[src/rtl/lane_game_pkg.sv]
// rtl/lane_game_pkg.sv - shared state encoding and widths for the lane game core
package lane_game_pkg;

    typedef enum logic [2:0] {
        ST_IDLE  = 3'd0,
        ST_RUN   = 3'd1,
        ST_PAUSE = 3'd2,
        ST_OVER  = 3'd3,
        ST_WIN   = 3'd4
    } state_t;

    localparam logic [2:0] MUSIC_SILENT = 3'd4;
    localparam int         POS_W        = 10;
    localparam int         SCORE_W      = 11;

endpackage

[src/rtl/lane_game_if.sv]
// rtl/lane_game_if.sv - frame/pixel inputs and display/score outputs of the game core
interface lane_game_if
    import lane_game_pkg::*;
#(
    parameter int N_OBST = 5
) ();

    logic                      frame_tick;
    logic                      start;
    logic                      pix_en;
    logic                      player_px;
    logic [N_OBST-1:0]         obst_px;
    logic [POS_W*N_OBST-1:0]   obst_v;
    logic [N_OBST-1:0]         obst_active;
    logic [2:0]                state;
    logic [SCORE_W-1:0]        score;
    logic [1:0]                level;
    logic [2:0]                music_sel;

    modport master (
        output frame_tick, start, pix_en, player_px, obst_px,
        input  obst_v, obst_active, state, score, level, music_sel
    );

    modport slave (
        input  frame_tick, start, pix_en, player_px, obst_px,
        output obst_v, obst_active, state, score, level, music_sel
    );

endinterface

[src/rtl/lane_obstacle.sv]
// rtl/lane_obstacle.sv - one falling obstacle: release compare, position register, wrap
module lane_obstacle
    import lane_game_pkg::*;
#(
    parameter int IDX       = 0,
    parameter int SPAWN_GAP = 20,
    parameter int V_MAX     = 480,
    parameter int SPAWN_W   = 7
) (
    input  logic               clock,
    input  logic               reset,
    input  logic               run,
    input  logic               tick,
    input  logic               clear,
    input  logic [2:0]         speed,
    input  logic [SPAWN_W-1:0] spawn,
    output logic [POS_W-1:0]   v,
    output logic               active
);

    localparam logic [SPAWN_W-1:0] RELEASE_AT = SPAWN_W'(IDX * SPAWN_GAP);
    localparam logic [POS_W:0]     WRAP_AT    = (POS_W + 1)'(V_MAX);

    logic [POS_W:0] v_next;

    assign v_next = {1'b0, v} + {{(POS_W - 2){1'b0}}, speed};

    always_ff @(posedge clock) begin
        if (reset || clear) begin
            v      <= '0;
            active <= 1'b0;
        end else begin
            if (run && spawn == RELEASE_AT)
                active <= 1'b1;
            if (tick && active)
                v <= (v_next >= WRAP_AT) ? '0 : v_next[POS_W-1:0];
        end
    end

endmodule

[src/rtl/lane_game_engine.sv]
// rtl/lane_game_engine.sv - frame-rate game core: FSM, collision latch, score/level, obstacles
module lane_game_engine
    import lane_game_pkg::*;
#(
    parameter int N_OBST     = 5,
    parameter int V_MAX      = 480,
    parameter int SCORE_MAX  = 600,
    parameter int LEVEL_STEP = 150,
    parameter int N_LEVELS   = 4,
    parameter int SCORE_DIV  = 4,
    parameter int SPAWN_GAP  = 20
) (
    input logic        clock,
    input logic        reset,
    lane_game_if.slave bus
);

    localparam int SPAWN_LAST = (N_OBST - 1) * SPAWN_GAP;
    localparam int SPAWN_W    = $clog2(SPAWN_LAST + 2);
    localparam int STEP_W     = $clog2(LEVEL_STEP + 1);
    localparam int DIV_W      = $clog2(SCORE_DIV + 1);

    localparam logic [SPAWN_W-1:0] SPAWN_END  = SPAWN_W'(SPAWN_LAST);
    localparam logic [STEP_W-1:0]  STEP_END   = STEP_W'(LEVEL_STEP - 1);
    localparam logic [DIV_W-1:0]   DIV_END    = DIV_W'(SCORE_DIV - 1);
    localparam logic [SCORE_W-1:0] SCORE_END  = SCORE_W'(SCORE_MAX);
    localparam logic [SCORE_W-1:0] SCORE_LAST = SCORE_W'(SCORE_MAX - 1);
    localparam logic [1:0]         LEVEL_END  = 2'(N_LEVELS - 1);

    state_t               state;
    logic                 start_q;
    logic                 hit_latch;
    logic [SCORE_W-1:0]   score;
    logic [1:0]           level;
    logic [2:0]           music_sel;
    logic [STEP_W-1:0]    step_cnt;
    logic [DIV_W-1:0]     div_cnt;
    logic [SPAWN_W-1:0]   spawn_cnt;
    logic [N_OBST-1:0]    active;

    logic start_rise, hit, collide, run_st, tick_run, frame_go, score_inc, win_now, obst_clear;
    logic [1:0] level_nxt;
    logic [2:0] speed;

    always_comb begin
        start_rise = bus.start & ~start_q;
        hit        = bus.pix_en & bus.player_px & (|(bus.obst_px & active));
        collide    = hit_latch | hit;
        run_st     = (state == ST_RUN);
        tick_run   = run_st & bus.frame_tick;
        frame_go   = tick_run & ~collide;
        score_inc  = frame_go & (div_cnt == DIV_END) & (score != SCORE_END);
        win_now    = score_inc & (score == SCORE_LAST);
        obst_clear = (state == ST_IDLE) & start_rise;
        speed      = {1'b0, level} + 3'd1;
        level_nxt  = level;
        if (score_inc && step_cnt == STEP_END && level != LEVEL_END)
            level_nxt = level + 2'd1;
    end

    // A colliding frame freezes movement and scoring; only the transition to OVER happens.
    always_ff @(posedge clock) begin
        if (reset) begin
            state     <= ST_IDLE;
            start_q   <= 1'b0;
            hit_latch <= 1'b0;
            score     <= '0;
            level     <= '0;
            step_cnt  <= '0;
            div_cnt   <= '0;
            spawn_cnt <= '0;
            music_sel <= MUSIC_SILENT;
        end else begin
            start_q <= bus.start;
            if (frame_go) begin
                div_cnt <= (div_cnt == DIV_END) ? '0 : div_cnt + DIV_W'(1);
                if (score_inc) begin
                    score    <= score + SCORE_W'(1);
                    step_cnt <= (step_cnt == STEP_END) ? '0 : step_cnt + STEP_W'(1);
                end
                level <= level_nxt;
                if (spawn_cnt != SPAWN_END)
                    spawn_cnt <= spawn_cnt + SPAWN_W'(1);
            end
            case (state)
                ST_IDLE: begin
                    hit_latch <= 1'b0;
                    if (start_rise) begin
                        state     <= ST_RUN;
                        score     <= '0;
                        level     <= '0;
                        step_cnt  <= '0;
                        div_cnt   <= '0;
                        spawn_cnt <= '0;
                        music_sel <= 3'd0;
                    end
                end
                ST_RUN: begin
                    hit_latch <= (bus.frame_tick | start_rise) ? 1'b0 : collide;
                    if (tick_run && collide) begin
                        state     <= ST_OVER;
                        music_sel <= MUSIC_SILENT;
                    end else if (win_now) begin
                        state     <= ST_WIN;
                        music_sel <= MUSIC_SILENT;
                    end else if (start_rise) begin
                        state     <= ST_PAUSE;
                        music_sel <= MUSIC_SILENT;
                    end else begin
                        music_sel <= {1'b0, level_nxt};
                    end
                end
                ST_PAUSE: begin
                    hit_latch <= 1'b0;
                    if (start_rise) begin
                        state     <= ST_RUN;
                        music_sel <= {1'b0, level};
                    end
                end
                ST_OVER, ST_WIN: begin
                    hit_latch <= 1'b0;
                    if (start_rise)
                        state <= ST_IDLE;
                end
                default: begin
                    hit_latch <= 1'b0;
                    state     <= ST_IDLE;
                end
            endcase
        end
    end

    for (genvar i = 0; i < N_OBST; i++) begin : g_obst
        lane_obstacle #(
            .IDX      (i),
            .SPAWN_GAP(SPAWN_GAP),
            .V_MAX    (V_MAX),
            .SPAWN_W  (SPAWN_W)
        ) u_obst (
            .clock (clock),
            .reset (reset),
            .run   (run_st),
            .tick  (frame_go),
            .clear (obst_clear),
            .speed (speed),
            .spawn (spawn_cnt),
            .v     (bus.obst_v[POS_W*i +: POS_W]),
            .active(active[i])
        );
    end

    assign bus.obst_active = active;
    assign bus.state       = state;
    assign bus.score       = score;
    assign bus.level       = level;
    assign bus.music_sel   = music_sel;

endmodule
[src/flat_wrapper.sv]
// flat-port wrapper written by rule: the top's interface ports become plain ports
module lane_game_engine_flat import lane_game_pkg::*;
#(
    parameter int N_OBST     = 5,
    parameter int V_MAX      = 480,
    parameter int SCORE_MAX  = 600,
    parameter int LEVEL_STEP = 150,
    parameter int N_LEVELS   = 4,
    parameter int SCORE_DIV  = 4,
    parameter int SPAWN_GAP  = 20
)
  (clock, reset, bus_frame_tick, bus_start, bus_pix_en, bus_player_px, bus_obst_px, bus_obst_v, bus_obst_active, bus_state, bus_score, bus_level, bus_music_sel);
  lane_game_if #(.N_OBST(N_OBST)) bus_i ();
  input logic clock;
  input logic reset;
  input wire logic [$bits(bus_i.frame_tick)-1:0] bus_frame_tick;
  input wire logic [$bits(bus_i.start)-1:0] bus_start;
  input wire logic [$bits(bus_i.pix_en)-1:0] bus_pix_en;
  input wire logic [$bits(bus_i.player_px)-1:0] bus_player_px;
  input wire logic [$bits(bus_i.obst_px)-1:0] bus_obst_px;
  output wire logic [$bits(bus_i.obst_v)-1:0] bus_obst_v;
  output wire logic [$bits(bus_i.obst_active)-1:0] bus_obst_active;
  output wire logic [$bits(bus_i.state)-1:0] bus_state;
  output wire logic [$bits(bus_i.score)-1:0] bus_score;
  output wire logic [$bits(bus_i.level)-1:0] bus_level;
  output wire logic [$bits(bus_i.music_sel)-1:0] bus_music_sel;
  assign bus_i.frame_tick = bus_frame_tick;
  assign bus_i.start = bus_start;
  assign bus_i.pix_en = bus_pix_en;
  assign bus_i.player_px = bus_player_px;
  assign bus_i.obst_px = bus_obst_px;
  assign bus_obst_v = bus_i.obst_v;
  assign bus_obst_active = bus_i.obst_active;
  assign bus_state = bus_i.state;
  assign bus_score = bus_i.score;
  assign bus_level = bus_i.level;
  assign bus_music_sel = bus_i.music_sel;
  lane_game_engine #(.N_OBST(N_OBST), .V_MAX(V_MAX), .SCORE_MAX(SCORE_MAX), .LEVEL_STEP(LEVEL_STEP), .N_LEVELS(N_LEVELS), .SCORE_DIV(SCORE_DIV), .SPAWN_GAP(SPAWN_GAP)) u_core (.clock(clock), .reset(reset), .bus(bus_i));
endmodule
[config.mk]
export PLATFORM = ihp-sg13g2
export DESIGN_NAME = lane_game_engine_flat
export DESIGN_NICKNAME = d
export VERILOG_FILES = /design/src/rtl/lane_game_pkg.sv /design/src/rtl/lane_game_if.sv /design/src/rtl/lane_obstacle.sv /design/src/rtl/lane_game_engine.sv /design/src/flat_wrapper.sv
export SDC_FILE = /design/constraint.sdc
export NUM_CORES = 1
export LEC_CHECK = 0
export BUFFER_PORTS_ARGS = -buffer_cell sg13g2_buf_2
export CAP_MARGIN = 25
export CORE_MARGIN = 20
export CORE_UTILIZATION = 55
export DETAILED_ROUTE_END_ITERATION = 12
export PLACE_DENSITY = 0.79
export SYNTH_ARGS = -nofsm -noshare
export SYNTH_HDL_FRONTEND = slang
export SYNTH_SLANG_ARGS = --single-unit
[constraint.sdc]
create_clock -name clock -period 4.35 [get_ports clock]
set_input_delay 0.435 -clock clock [delete_from_list [all_inputs] [get_ports clock]]
set_output_delay 0.435 -clock clock [all_outputs]
set_load 0.05 [all_outputs]
# Word-level counts from Yosys, hierarchy flattened
# Index checks and enable logic that the tools add are counted.
[classes] n_addsub=11 n_bitwise=15 order_cmp=5 mux=37 reduce_logical=23 n_eq_ne=19
[op_table] cell="adder 10 x 3 -> 11 bit" n=5
[op_table] cell=">= comparator 11 x 9 -> 1 bit (second input constant)" n=5
[op_table] cell="2-to-1 mux 10 bit" n=5
[op_table] cell="2-to-1 mux 11 bit" n=4
[op_table] cell="2-to-1 mux 8 bit" n=5
[op_table] cell="2-to-1 mux 3 bit" n=13
[op_table] cell="2-to-1 mux 7 bit" n=4
[op_table] cell="case mux 3 bit (3 select lines)" n=2
[op_table] cell="equality test 7 x 6 -> 1 bit (second input constant)" n=2
[op_table] cell="logical AND 1 bit" n=13
[op_table] cell="adder 11 x 1 -> 11 bit (second input constant)" n=1
[op_table] cell="equality test 11 x 10 -> 1 bit (second input constant)" n=1
[op_table] cell="inequality test 11 x 10 -> 1 bit (second input constant)" n=1
[op_table] cell="AND 1 bit" n=9
[op_table] cell="equality test 3 x 2 -> 1 bit (second input constant)" n=3
[op_table] cell="adder 8 x 1 -> 8 bit (second input constant)" n=1
[op_table] cell="equality test 8 bit (second input constant)" n=1
[op_table] cell="2-to-1 mux 2 bit" n=4
[op_table] cell="inequality test 2 x 1 -> 1 bit (second input constant)" n=4
[op_table] cell="adder 7 x 1 -> 7 bit (second input constant)" n=1
[op_table] cell="equality test 7 x 5 -> 1 bit (second input constant)" n=1
[op_table] cell="equality test 7 bit (second input constant)" n=1
[op_table] cell="zero test 7 bit" n=1
[op_table] cell="inequality test 7 bit (second input constant)" n=1
[op_table] cell="17 further kinds" n=22
[totals] out_inout_bits=74 input_bits=11 wordCells=129 regBits=94

# Longest topological paths before layout
# Gate-level depths: netlist of run 1.
[logic_depth] word_depth=15 depth_mapped=10 mapped_depth_nobuf=6

# Cells and area by module
# From an unflattened synthesis of run 1, not the netlist that was laid out.
[hier_totals] hier_cells=673 hier_area_um2=9933.3
[by_module_without_submodules] module="lane_obstacle (u_core.g_obst[1].u_obst ...)" n_inst=3 seq_area_each_um2=489.9 cells_each=102 area_each_um2=1348.0
[by_module_without_submodules] module="lane_game_engine" n_inst=1 seq_area_each_um2=1910.6 cells_each=221 area_each_um2=3703.0
[by_module_without_submodules] module="lane_obstacle (u_core.g_obst[4].u_obst)" n_inst=1 seq_area_each_um2=489.9 cells_each=74 area_each_um2=1094.0
[by_module_without_submodules] module="lane_obstacle (u_core.g_obst[0].u_obst)" n_inst=1 seq_area_each_um2=489.9 cells_each=72 area_each_um2=1092.2

# Worst setup path before layout of run 1
# No wires, ideal clock.
[synth_path] path_type="input to register" start="input port bus_obst_px[4]" end="register u_core.music_sel[1], in the netlist u_core.bus.music_sel[1]" n_path_buf=2 setup_time_ns=0.119 setup_slack_ns=2.826 stages=8 t_required_ns=4.231 t_arrival_ns=1.405 cell_sequence="a22oi_1 nand3_1 buf_4 a221oi_1 buf_8 nand3_1 a221oi_1 nand2b_1"
[synth_via] elab_chain_len=15 word_cells_on_any_way=17 classes_between="5 x mux; 8 x bitwise; 4 x reduce/logical"
[synth_rtl] element="start: declaration" line_no="flat_wrapper.sv:20" text="input wire logic [$bits(bus_i.obst_px)-1:0] bus_obst_px;"
[synth_rtl] element="AND 5 bit (*)" line_no="lane_game_engine.sv:47" text="hit = bus.pix_en & bus.player_px & (|(bus.obst_px & active));"
[synth_rtl] element="OR reduction 5 bit (*)" line_no="lane_game_engine.sv:47"
[synth_rtl] element="AND 1 bit (*)" line_no="lane_game_engine.sv:47"
[synth_rtl] element="OR 1 bit (*)" line_no="lane_game_engine.sv:48" text="collide = hit_latch | hit;"
[synth_rtl] element="inverter 1 bit" line_no="lane_game_engine.sv:51" text="frame_go = tick_run & ~collide;"
[synth_rtl] element="AND 1 bit" line_no="lane_game_engine.sv:51"
[synth_rtl] element="AND 1 bit (2 in a row)" line_no="lane_game_engine.sv:52" text="score_inc = frame_go & (div_cnt == DIV_END) & (score != SCORE_END);"
[synth_rtl] element="logical AND 1 bit (2 in a row)" line_no="lane_game_engine.sv:57" text="if (score_inc && step_cnt == STEP_END && level != LEVEL_END)"
[synth_rtl] element="2-to-1 mux 2 bit" line_no="lane_game_engine.sv:57"
[synth_rtl] element="2-to-1 mux 3 bit" line_no="lane_game_engine.sv:106" text="end else if (start_rise) begin"
[synth_rtl] element="2-to-1 mux 3 bit" line_no="lane_game_engine.sv:103" text="end else if (win_now) begin"
[synth_rtl] element="2-to-1 mux 3 bit (*)" line_no="lane_game_engine.sv:100" text="if (tick_run && collide) begin"
[synth_rtl] element="case mux 3 bit (3 select lines) (*)" line_no="lane_game_engine.sv:85" text="case (state)"
[synth_rtl] element="end signal: assignment" line_no="lane_game_engine.sv:110" text="music_sel <= {1'b0, level_nxt};"
[synth_rtl] element="end signal: assignment" line_no="lane_game_engine.sv:117" text="music_sel <= {1'b0, level};"
[synth_rtl] element="end: declaration" line_no="lane_game_engine.sv:35" text="logic [2:0] music_sel;"
# Every way passes the cells marked *; elsewhere a longest branch is shown, timed or not.
# A chain may end at the register's enable or synchronous reset.

# Final worst setup path of run 1
[layout_path] start="register u_core.g_obst[1].u_obst.active" end="register u_core.g_obst[2].u_obst.v[4]"
[layout_via] elab_chain_len=7
[layout_rtl] element="start: declaration" line_no="lane_obstacle.sv:18" text="output logic active"
[layout_rtl] element="start signal: assignment" line_no="lane_obstacle.sv:31" text="active <= 1'b0;"
[layout_rtl] element="start signal: assignment" line_no="lane_obstacle.sv:34" text="active <= 1'b1;"
[layout_rtl] element="AND 5 bit" line_no="lane_game_engine.sv:47"
[layout_rtl] element="OR reduction 5 bit" line_no="lane_game_engine.sv:47"
[layout_rtl] element="AND 1 bit" line_no="lane_game_engine.sv:47"
[layout_rtl] element="OR 1 bit" line_no="lane_game_engine.sv:48"
[layout_rtl] element="inverter 1 bit" line_no="lane_game_engine.sv:51"
[layout_rtl] element="AND 1 bit" line_no="lane_game_engine.sv:51"
[layout_rtl] element="logical AND 1 bit" line_no="lane_obstacle.sv:35" text="if (tick && active)"
[layout_rtl] element="end signal: assignment" line_no="lane_obstacle.sv:36" text="v <= (v_next >= WRAP_AT) ? '0 : v_next[POS_W-1:0];"
[layout_rtl] element="end: declaration" line_no="lane_obstacle.sv:17" text="output logic [POS_W-1:0] v,"
# Every way passes these cells.

==> results of run 1 <==
==> cells in the mapped netlist, drive strengths merged <==
library cell and instances:
nand4 37, xnor2 22, nand2 25, o21ai 26, nand2b 10, a21o 6, buf 59, nand3b 9
xor2 39, inv 22, or4 2, a21oi 40, nor2 82, tiehi 1, nand3 25, nor3 13
tielo 1, a221oi 6, dfrbpq 89, and4 8, and2 17, nor4 12, nor2b 11, and3 13
or2 4, a22oi 5, or3 1
==> cell families (layout without fill, tap and decap cells) <==
group | after synthesis | count (layout) | synth area share [%]
AOI/OAI and AO/OA | 83 | 83 | 8.89
xor gates and xnor gates | 61 | 61 | 9.51
buffers and inverters | 81 | 153 | 7.86
DFF | 89 | 89 | 46.8
other | 2 | 94 | 0.156
and+or+nand+nor | 269 | 269 | 26.7
==> area by class of cell <==
type / instances / area share [%]
sequential: 89 / 40.7
multi-input combinational: 413 / 39.2
timing repair buffer: 107 / 8.59
tie: 94 / 6.37
clock buffer: 17 / 3.66
inverter: 22 / 1.12
clock inverter: 7 / 0.356
==> critical path: cells and delay by family (launching register included) <==
family	cells	cell delay (ns)
XOR/XNOR	1	0.13
flip-flops	1	0.24
buffers and inverters	3	0.54
AND/OR/NAND/NOR	3	0.52
AO/OA/AOI/OAI	2	0.41
==> power by group through the flow <==
stage	logic [mW]	clock network (mW)	registers [mW]
floorplan	0.0790	0	1.14
global placement	0.105	0	1.14
detailed placement	0.107	0	1.14
CTS	0.108	0.502	1.13
global route	0.120	0.533	1.13
finish	0.109	0.490	1.12
==> worst paths after layout <==
check,endpoint,cells after the start
hold reg to reg,u_core.g_obst[0].u_obst.v[8],2
setup reg to reg,u_core.g_obst[2].u_obst.v[4],9
hold / removal,u_core.hit_latch,2
setup / recovery,u_core.g_obst[2].u_obst.v[4],9
==> through the flow <==
stage	total power, mW	instance area [µm²]	worst slack, ns
detailed placement	1.24	10300	2.12
CTS	1.74	10700	2.34
finish	1.72	10700	2.40
global route	1.78	10700	2.17
global placement	1.24	10300	2.22
floorplan	1.22	9980	2.83
==> layer usage <==
layer   part of all wire (%)  GRT usage, %  vias to the layer above
Metal2                    55          21.8                     1877
Metal3                    41          11.6                       81
Metal1                     -             -                     2291
Metal5                 0.076             0                        -
Metal4                   3.3             0                        2
==> sequential cells by signal, summed over array words and instances (netlist names) <==
| name | count |
|---|---|
| u_core.bus.level | 2 |
| u_core.bus.music_sel | 3 |
| u_core.bus.state | 3 |
| u_core.step_cnt | 8 |
| u_core.spawn_cnt | 7 |
| u_core.div_cnt | 3 |
| u_core.start_q | 1 |
| u_core.g_obst.u_obst.v | 45 |
| u_core.hit_latch | 1 |
| u_core.g_obst.u_obst.active | 5 |
| u_core.bus.score | 11 |
==> out/results.txt, run 1 <==
status -> complete, but fails checks
violated checks -> fanout limit
final antenna diode count -> 0
Final GP Congestion -> 0.499
flop-to-flop setup slack -> 2.40 ns
WL Metal3 -> 7030 µm
share of cells above drive strength 1 -> 13.4%
H-tree Lvls -> 4
First-pass DRT Iterations -> 4
post-DR wirelength/cell -> 22.7 µm
core area -> 0.0162 mm²
RSZ-0062 raised after global routing -> no
vias per cell -> 5.68
Final ANT Viol Nets -> 0
Reg area -> 0.00436 mm²
Die ar. -> 0.0289 mm²
final hold violation count -> 0
Slew Limit Fails -> 0
pwr dens -> 161 mW/mm²
Hold Crit Class -> in -> reg
Internal -> 1.43 mW
Metal4 Wirelength -> 557 µm
DRT iter0 DRCs -> 237
sequential share of power -> 65.2%
Root Driver -> buf_4
worst r2r src -> u_core.g_obst[1].u_obst.active
Tot GR Track Use -> 8.05%
most frequent cells in the layout -> 89 x dfrbpq_1, 89 x tiehi, 82 x nor2_1
slew margin rel. -> 83.8%
Metal2 wire length -> 9420 µm
number of global-route vias before repair -> 4231
Critical Path End Type -> flop
final setup violating endpoints -> 0
Synth area leaders -> dfrbpq_1 47%, nor2_1 6.4%, xor2_1 6.1%
Tightest Pin Transition -> 0.406 ns
Worst-path clk slew -> 0.04 ns
initial antenna violation count -> 0
clock buffer depth -> 2
switching power -> 0.297 mW
CP cell instances -> a22oi_1 -> nand3_1 -> a21oi_2 -> buf_1 -> buf_1 -> buf_1 -> nand4_1 -> xor2_1 -> nor2_1
Startpoint Class -> flop
Comb pwr share -> 6.3%
Clk pwr share -> 28.4%
post-synthesis cell type count -> 34
CTS Buf Count -> 17
post-cts resize count -> 0
WP data arrival -> 2.16 ns
Maximum Capacitance Violations -> 0
WS Path Type -> reg -> reg
total number of vias -> 4251
slowest stage delay, CP -> 0.31 ns
hold_buf cts -> 0
nets@finish -> 755
die height -> 170 µm
synth warn -> 1
first-pass GRT wire length -> 26800 µm
Placed Cells incl. Taps -> 725
Core Util, Final -> 66.3%
Final min period -> 1.95 ns
cell repeated most along the worst path -> buf_1
max-fanout violation count -> 1
tap cell count -> 0
Clock Sinks -> 89
largest net degree at the start of global routing -> 17
Top Ports -> 85
post-synthesis register bit count -> 89
Min Hold Slack -> 0.257 ns
# Post-CTS Setup Buffers -> 0
critical path's slowest cell -> nand3_1
static leakage -> 386 nW
HPWL after DPL -> 13400 µm
clock latency at the later pin of the worst-skew pair -> 0.33 ns
syn avg cell area -> 15.9 µm²
DRT Wirelength -> 17000 µm
Post-Synthesis Cells -> 585
row count -> 33
Seq/Total Area, Yosys -> 46.8%
top cell type's share of synthesized area -> 46.8%
clock skew -> 0.00315 ns
Port-buffer cells -> 79
TNS Setup -> 0 ns
crit-path max FO -> 8
Layout Cells excl Fill -> 749
largest area contributor in the netlist -> dfrbpq_1
FILL cells -> 816
# DRC -> 0
post-synth design cell area -> 0.00931 mm²
hold_sp -> bus_frame_tick
CTS tree -> built
DIE WIDTH -> 170 µm
total grt overflow -> 0
fmax -> 512 MHz
required time of the critical path -> 4.56 ns
Sw Ratio -> 17.2%
Starting Density -> 57.6%
start point of the critical path -> u_core.g_obst[1].u_obst.active
Worst VDD drop -> 2.05 mV
multi-input logic area -> 0.00420 mm²
period utilization -> 44.9%
area grow syn2layout -> 15.1%
Power figures use the tool's default switching activity.
==> run 2: changes to the inputs <==
clock period = 1.9 ns   (was 4.35 ns; I/O delays follow)
==> run 2 against run 1 <==
  * The flow still finishes with violations (fanout limit)
  * First-iteration DRC count increased by 10%
  * Cell area increased by 1.0%
  * Critical path depth decreased by 1
  * Core utilization increased by 0.68 points
  * Total power increased by 130%
  * Clock skew increased by 0.00053 ns
  * Count of clock-buffer cells in the layout unchanged
==> out/results.txt, run 2 (synthesis gave the netlist of run 1 again) <==
status -> complete, but fails checks
violated checks -> fanout limit
required time of the critical path -> 2.12 ns
Tot GR Track Use -> 8.12%
max-fanout violation count -> 1
DRT iter0 DRCs -> 261
Tightest Pin Transition -> 0.401 ns
Critical Path End Type -> flop
Die ar. -> 0.0289 mm²
H-tree Lvls -> 4
clock buffer depth -> 2
period utilization -> 91.7%
number of global-route vias before repair -> 4334
# DRC -> 0
Maximum Capacitance Violations -> 0
Placed Cells incl. Taps -> 733
DIE WIDTH -> 170 µm
largest net degree at the start of global routing -> 17
Final min period -> 1.74 ns
vias per cell -> 5.73
Root Driver -> buf_4
First-pass DRT Iterations -> 4
Clock Sinks -> 89
HPWL after DPL -> 13400 µm
Final GP Congestion -> 0.500
final setup violating endpoints -> 0
total number of vias -> 4356
CTS Buf Count -> 17
DRT Wirelength -> 17000 µm
pwr dens -> 366 mW/mm²
core area -> 0.0162 mm²
slew margin rel. -> 84.0%
Starting Density -> 57.6%
TNS Setup -> 0 ns
Hold Crit Class -> in -> reg
Top Ports -> 85
post-cts resize count -> 0
row count -> 33
nets@finish -> 766
post-DR wirelength/cell -> 22.3 µm
Worst VDD drop -> 4.33 mV
WS Path Type -> reg -> reg
clock latency at the later pin of the worst-skew pair -> 0.34 ns
most frequent cells in the layout -> 89 x dfrbpq_1, 89 x tiehi, 82 x nor2_1
final antenna diode count -> 0
WP data arrival -> 1.96 ns
crit-path max FO -> 8
RSZ-0062 raised after global routing -> no
Port-buffer cells -> 79
largest registers -> u_core.g_obst.u_obst.v: 45 flops, u_core.bus.score: 11 flops, u_core.step_cnt: 8 flops
fmax -> 574 MHz
first-pass GRT wire length -> 27200 µm
final hold violation count -> 0
Layout Cells excl Fill -> 760
initial antenna violation count -> 0
clock skew -> 0.00369 ns
Reg with most FFs -> u_core.g_obst.u_obst.v
die height -> 170 µm
CTS tree -> built
Final ANT Viol Nets -> 0
area grow syn2layout -> 16.3%
tap cell count -> 0
share of cells above drive strength 1 -> 13.4%
total grt overflow -> 0
Largest register FFs -> 45
Worst-path clk slew -> 0.04 ns
static leakage -> 378 nW
Startpoint Class -> flop
Slew Limit Fails -> 0
==> run 2: cell count changes in the layout (fill, tap and decap cells not counted), sizes merged <==
cell,delta
buf,+8
dlygate4sd3,+3
==> run 2: critical path, cell delays in order, from the launching register on <==
cell and delay [ns]:
dfrbpq_1 0.21, a22oi_1 0.14, nand3_1 0.24, buf_1 0.14
a221oi_1 0.30, buf_1 0.23, nand4_1 0.17, xor2_1 0.13
nor2_1 0.05
==> run 2: final cells by class <==
type	instances	area (µm²)
fillers	832	5340
flip-flops and latches	89	4360
multi-input cells	413	4200
repair buffers	118	1030
tie cells	94	682
clock buffers	17	392
inverters	22	120
clock inverters	7	38.1
==> run 2: repair_timing <==
action | CTS | global route
setup buffers | 0 | 0
hold endpoints to repair | 2 | 1
hold buffers | 2 | 1
==> run 2: metal layers <==
metal	wire length (µm)	track usage [%]
Metal4	510	0.111
Metal2	9490	22.0
Metal3	6930	11.7
Metal5	51	0
==> run 2: report_power, final <==
part	internal, mW	switching [mW]	total (mW)
Combinational	0.0690	0.192	0.261
Sequential	2.56	0.0156	2.58
Clock	0.646	0.476	1.12
==> run 2: worst paths after layout <==
path                                  start                      endpoint  slack (ns)  depth (start not counted)
max reg2reg  u_core.g_obst[1].u_obst.active            u_core.step_cnt[4]        0.16                          8
min                              bus_pix_en              u_core.hit_latch        0.31                          4
min reg2reg    u_core.g_obst[0].u_obst.v[8]  u_core.g_obst[0].u_obst.v[8]        0.31                          2
max          u_core.g_obst[1].u_obst.active            u_core.step_cnt[4]        0.16                          8
==> run 2: per-stage QoR <==
stage	hold slack [ns]	setup slack, ns	util, %	area, µm²	total power [mW]
6_report	0.309	0.157	67.0	10800	3.96
4_1_cts	0.00111	0.198	66.9	10800	3.98
3_5_place_dp	0.299	0.176	64.0	10300	2.85
3_3_place_gp	0.292	0.251	64.0	10300	2.85
5_1_grt	0.315	0.0288	67.0	10800	4.09
2_1_floorplan	0.251	0.391	-	9980	2.80
==> run 3: changes to the inputs <==
SKIP_LAST_GASP = 1   (was not set)
clock period = 2.3 ns   (was 1.9 ns; I/O delays follow)
==> run 3 against run 2 <==
  * The flow still finishes with violations (fanout limit)
  * Register-to-register slack gained 0.30 ns
  * Core utilization down 0.57 points
  * Count of clock-buffer cells in the layout stayed put
  * Die area did not move
  * Total power decreased by 17%
  * Global-route usage increased by 0.097 points
  * Cell count fell by 1.2%
  * Sequential share of layout area increased by 0.35 points
  * First-iteration DRC count fell by 3.1%
  * Largest cell class unchanged
  * Largest power group unchanged
==> out/results.txt, run 3 (synthesis gave the netlist of run 1 again) <==
status -> complete, but fails checks
violated checks -> fanout limit
H-tree Lvls -> 4
Slew Limit Fails -> 0
number of global-route vias before repair -> 4380
CTS Buf Count -> 17
Top Ports -> 85
final hold violation count -> 0
total number of vias -> 4401
Largest register FFs -> 45
most frequent cells in the layout -> 89 x dfrbpq_1, 89 x tiehi, 82 x nor2_1
crit-path max FO -> 8
hold_buf cts -> 0
FILL cells -> 810
DIE WIDTH -> 170 µm
tap cell count -> 0
critical path's slowest cell -> nand3_1
period utilization -> 79.9%
RSZ-0062 raised after global routing -> no
row count -> 33
first-pass GRT wire length -> 27500 µm
Starting Density -> 57.6%
Hold Crit Class -> in -> reg
fin area -> 0.0107 mm²
pwr dens -> 305 mW/mm²
CTS tree -> built
First-pass DRT Iterations -> 4
Worst-path clk slew -> 0.04 ns
area grow syn2layout -> 15.3%
Worst VDD drop -> 2.29 mV
WP data arrival -> 2.05 ns
static leakage -> 388 nW
die height -> 170 µm
clock buffer depth -> 2
Critical Path End Type -> flop
nets@finish -> 757
Clock Sinks -> 89
WS Path Type -> reg -> reg
slew margin rel. -> 82.4%
Placement Cell Area -> 0.0103 mm²
crit path buf inv count -> 2
cell repeated most along the worst path -> buf_1
Final GP Congestion -> 0.497
Worst path top cell family by delay -> compound AO/OA/AOI/OAI gates
clock skew -> 0.00557 ns
largest net degree at the start of global routing -> 17
post-cts resize count -> 0
final setup violating endpoints -> 0
clock latency at the later pin of the worst-skew pair -> 0.33 ns
required time of the critical path -> 2.51 ns
post-DR wirelength/cell -> 22.8 µm
CP cell instances -> a22oi_1 -> nand3_1 -> a21oi_2 -> buf_1 -> buf_1 -> nand2_1 -> o21ai_1 -> a21oi_1
DRT Wirelength -> 17100 µm
HPWL after DPL -> 13300 µm
Die ar. -> 0.0289 mm²
DRT iter0 DRCs -> 253
total grt overflow -> 0
max-fanout violation count -> 1
Reg with most FFs -> u_core.g_obst.u_obst.v
# Post-CTS Setup Buffers -> 0
share of cells above drive strength 1 -> 13.6%
initial antenna violation count -> 0
largest registers -> u_core.g_obst.u_obst.v: 45 flops, u_core.bus.score: 11 flops, u_core.step_cnt: 8 flops
core area -> 0.0162 mm²
Tightest Pin Transition -> 0.442 ns
Port-buffer cells -> 79
# DRC -> 0
final antenna diode count -> 0
Startpoint Class -> flop
Final ANT Viol Nets -> 0
Maximum Capacitance Violations -> 0
fmax -> 544 MHz
Final min period -> 1.84 ns
Tot GR Track Use -> 8.22%
Root Driver -> buf_4
vias per cell -> 5.86
slowest stage delay, CP -> 0.29 ns
TNS Setup -> 0 ns
[run 3: final timing paths]
| check | start | to | slack, ns | depth (start not counted) |
|---|---|---|---|---|
| hold / removal | bus_frame_tick | u_core.hit_latch | 0.05 | 2 |
| hold reg to reg | u_core.g_obst[4].u_obst.v[8] | u_core.g_obst[4].u_obst.v[8] | 0.31 | 2 |
| setup reg to reg | u_core.g_obst[2].u_obst.active | u_core.g_obst[3].u_obst.v[8] | 0.46 | 8 |
| setup / recovery | u_core.g_obst[2].u_obst.active | u_core.g_obst[3].u_obst.v[8] | 0.46 | 8 |
[run 3: layer usage]
layer | share of wire [%] | global-route usage (%) | wire length, µm | up-vias
Metal1 | - | - | - | 2294
Metal2 | 54 | 22.3 | 9190 | 1972
Metal3 | 42 | 11.8 | 7130 | 133
Metal4 | 4.5 | 0.0477 | 776 | 2
Metal5 | 0.041 | 0 | 7 | -
[run 3: where the power goes]
group	switching [mW]	internal (mW)
clock network	0.399	0.533
logic	0.157	0.0523
registers	0.0124	2.11
[run 3: final cells by class]
type | count | area (µm²) | share of cell area [%]
repair buffers | 109 | 938 | 8.74
tie cells | 94 | 682 | 6.36
clock inverters | 7 | 38.1 | 0.355
flip-flops and latches | 89 | 4360 | 40.6
multi-input cells | 413 | 4200 | 39.2
inverters | 22 | 120 | 1.12
clock buffers | 17 | 392 | 3.65
[run 3: stage by stage]
stage / power (mW) / worst slack, ns / hold slack (ns) / util, % / std cells
after floorplan: 2.31 / 0.791 / 0.291 / - / 677
after global placement: 2.35 / 0.510 / 0.291 / 63.7 / 727
after detailed placement: 2.35 / 0.450 / 0.300 / 63.7 / 727
after CTS: 3.28 / 0.467 / 0.0288 / 66.4 / 751
after global routing: 3.38 / 0.267 / 0.0350 / 66.4 / 751
final: 3.27 / 0.461 / 0.0478 / 66.4 / 751
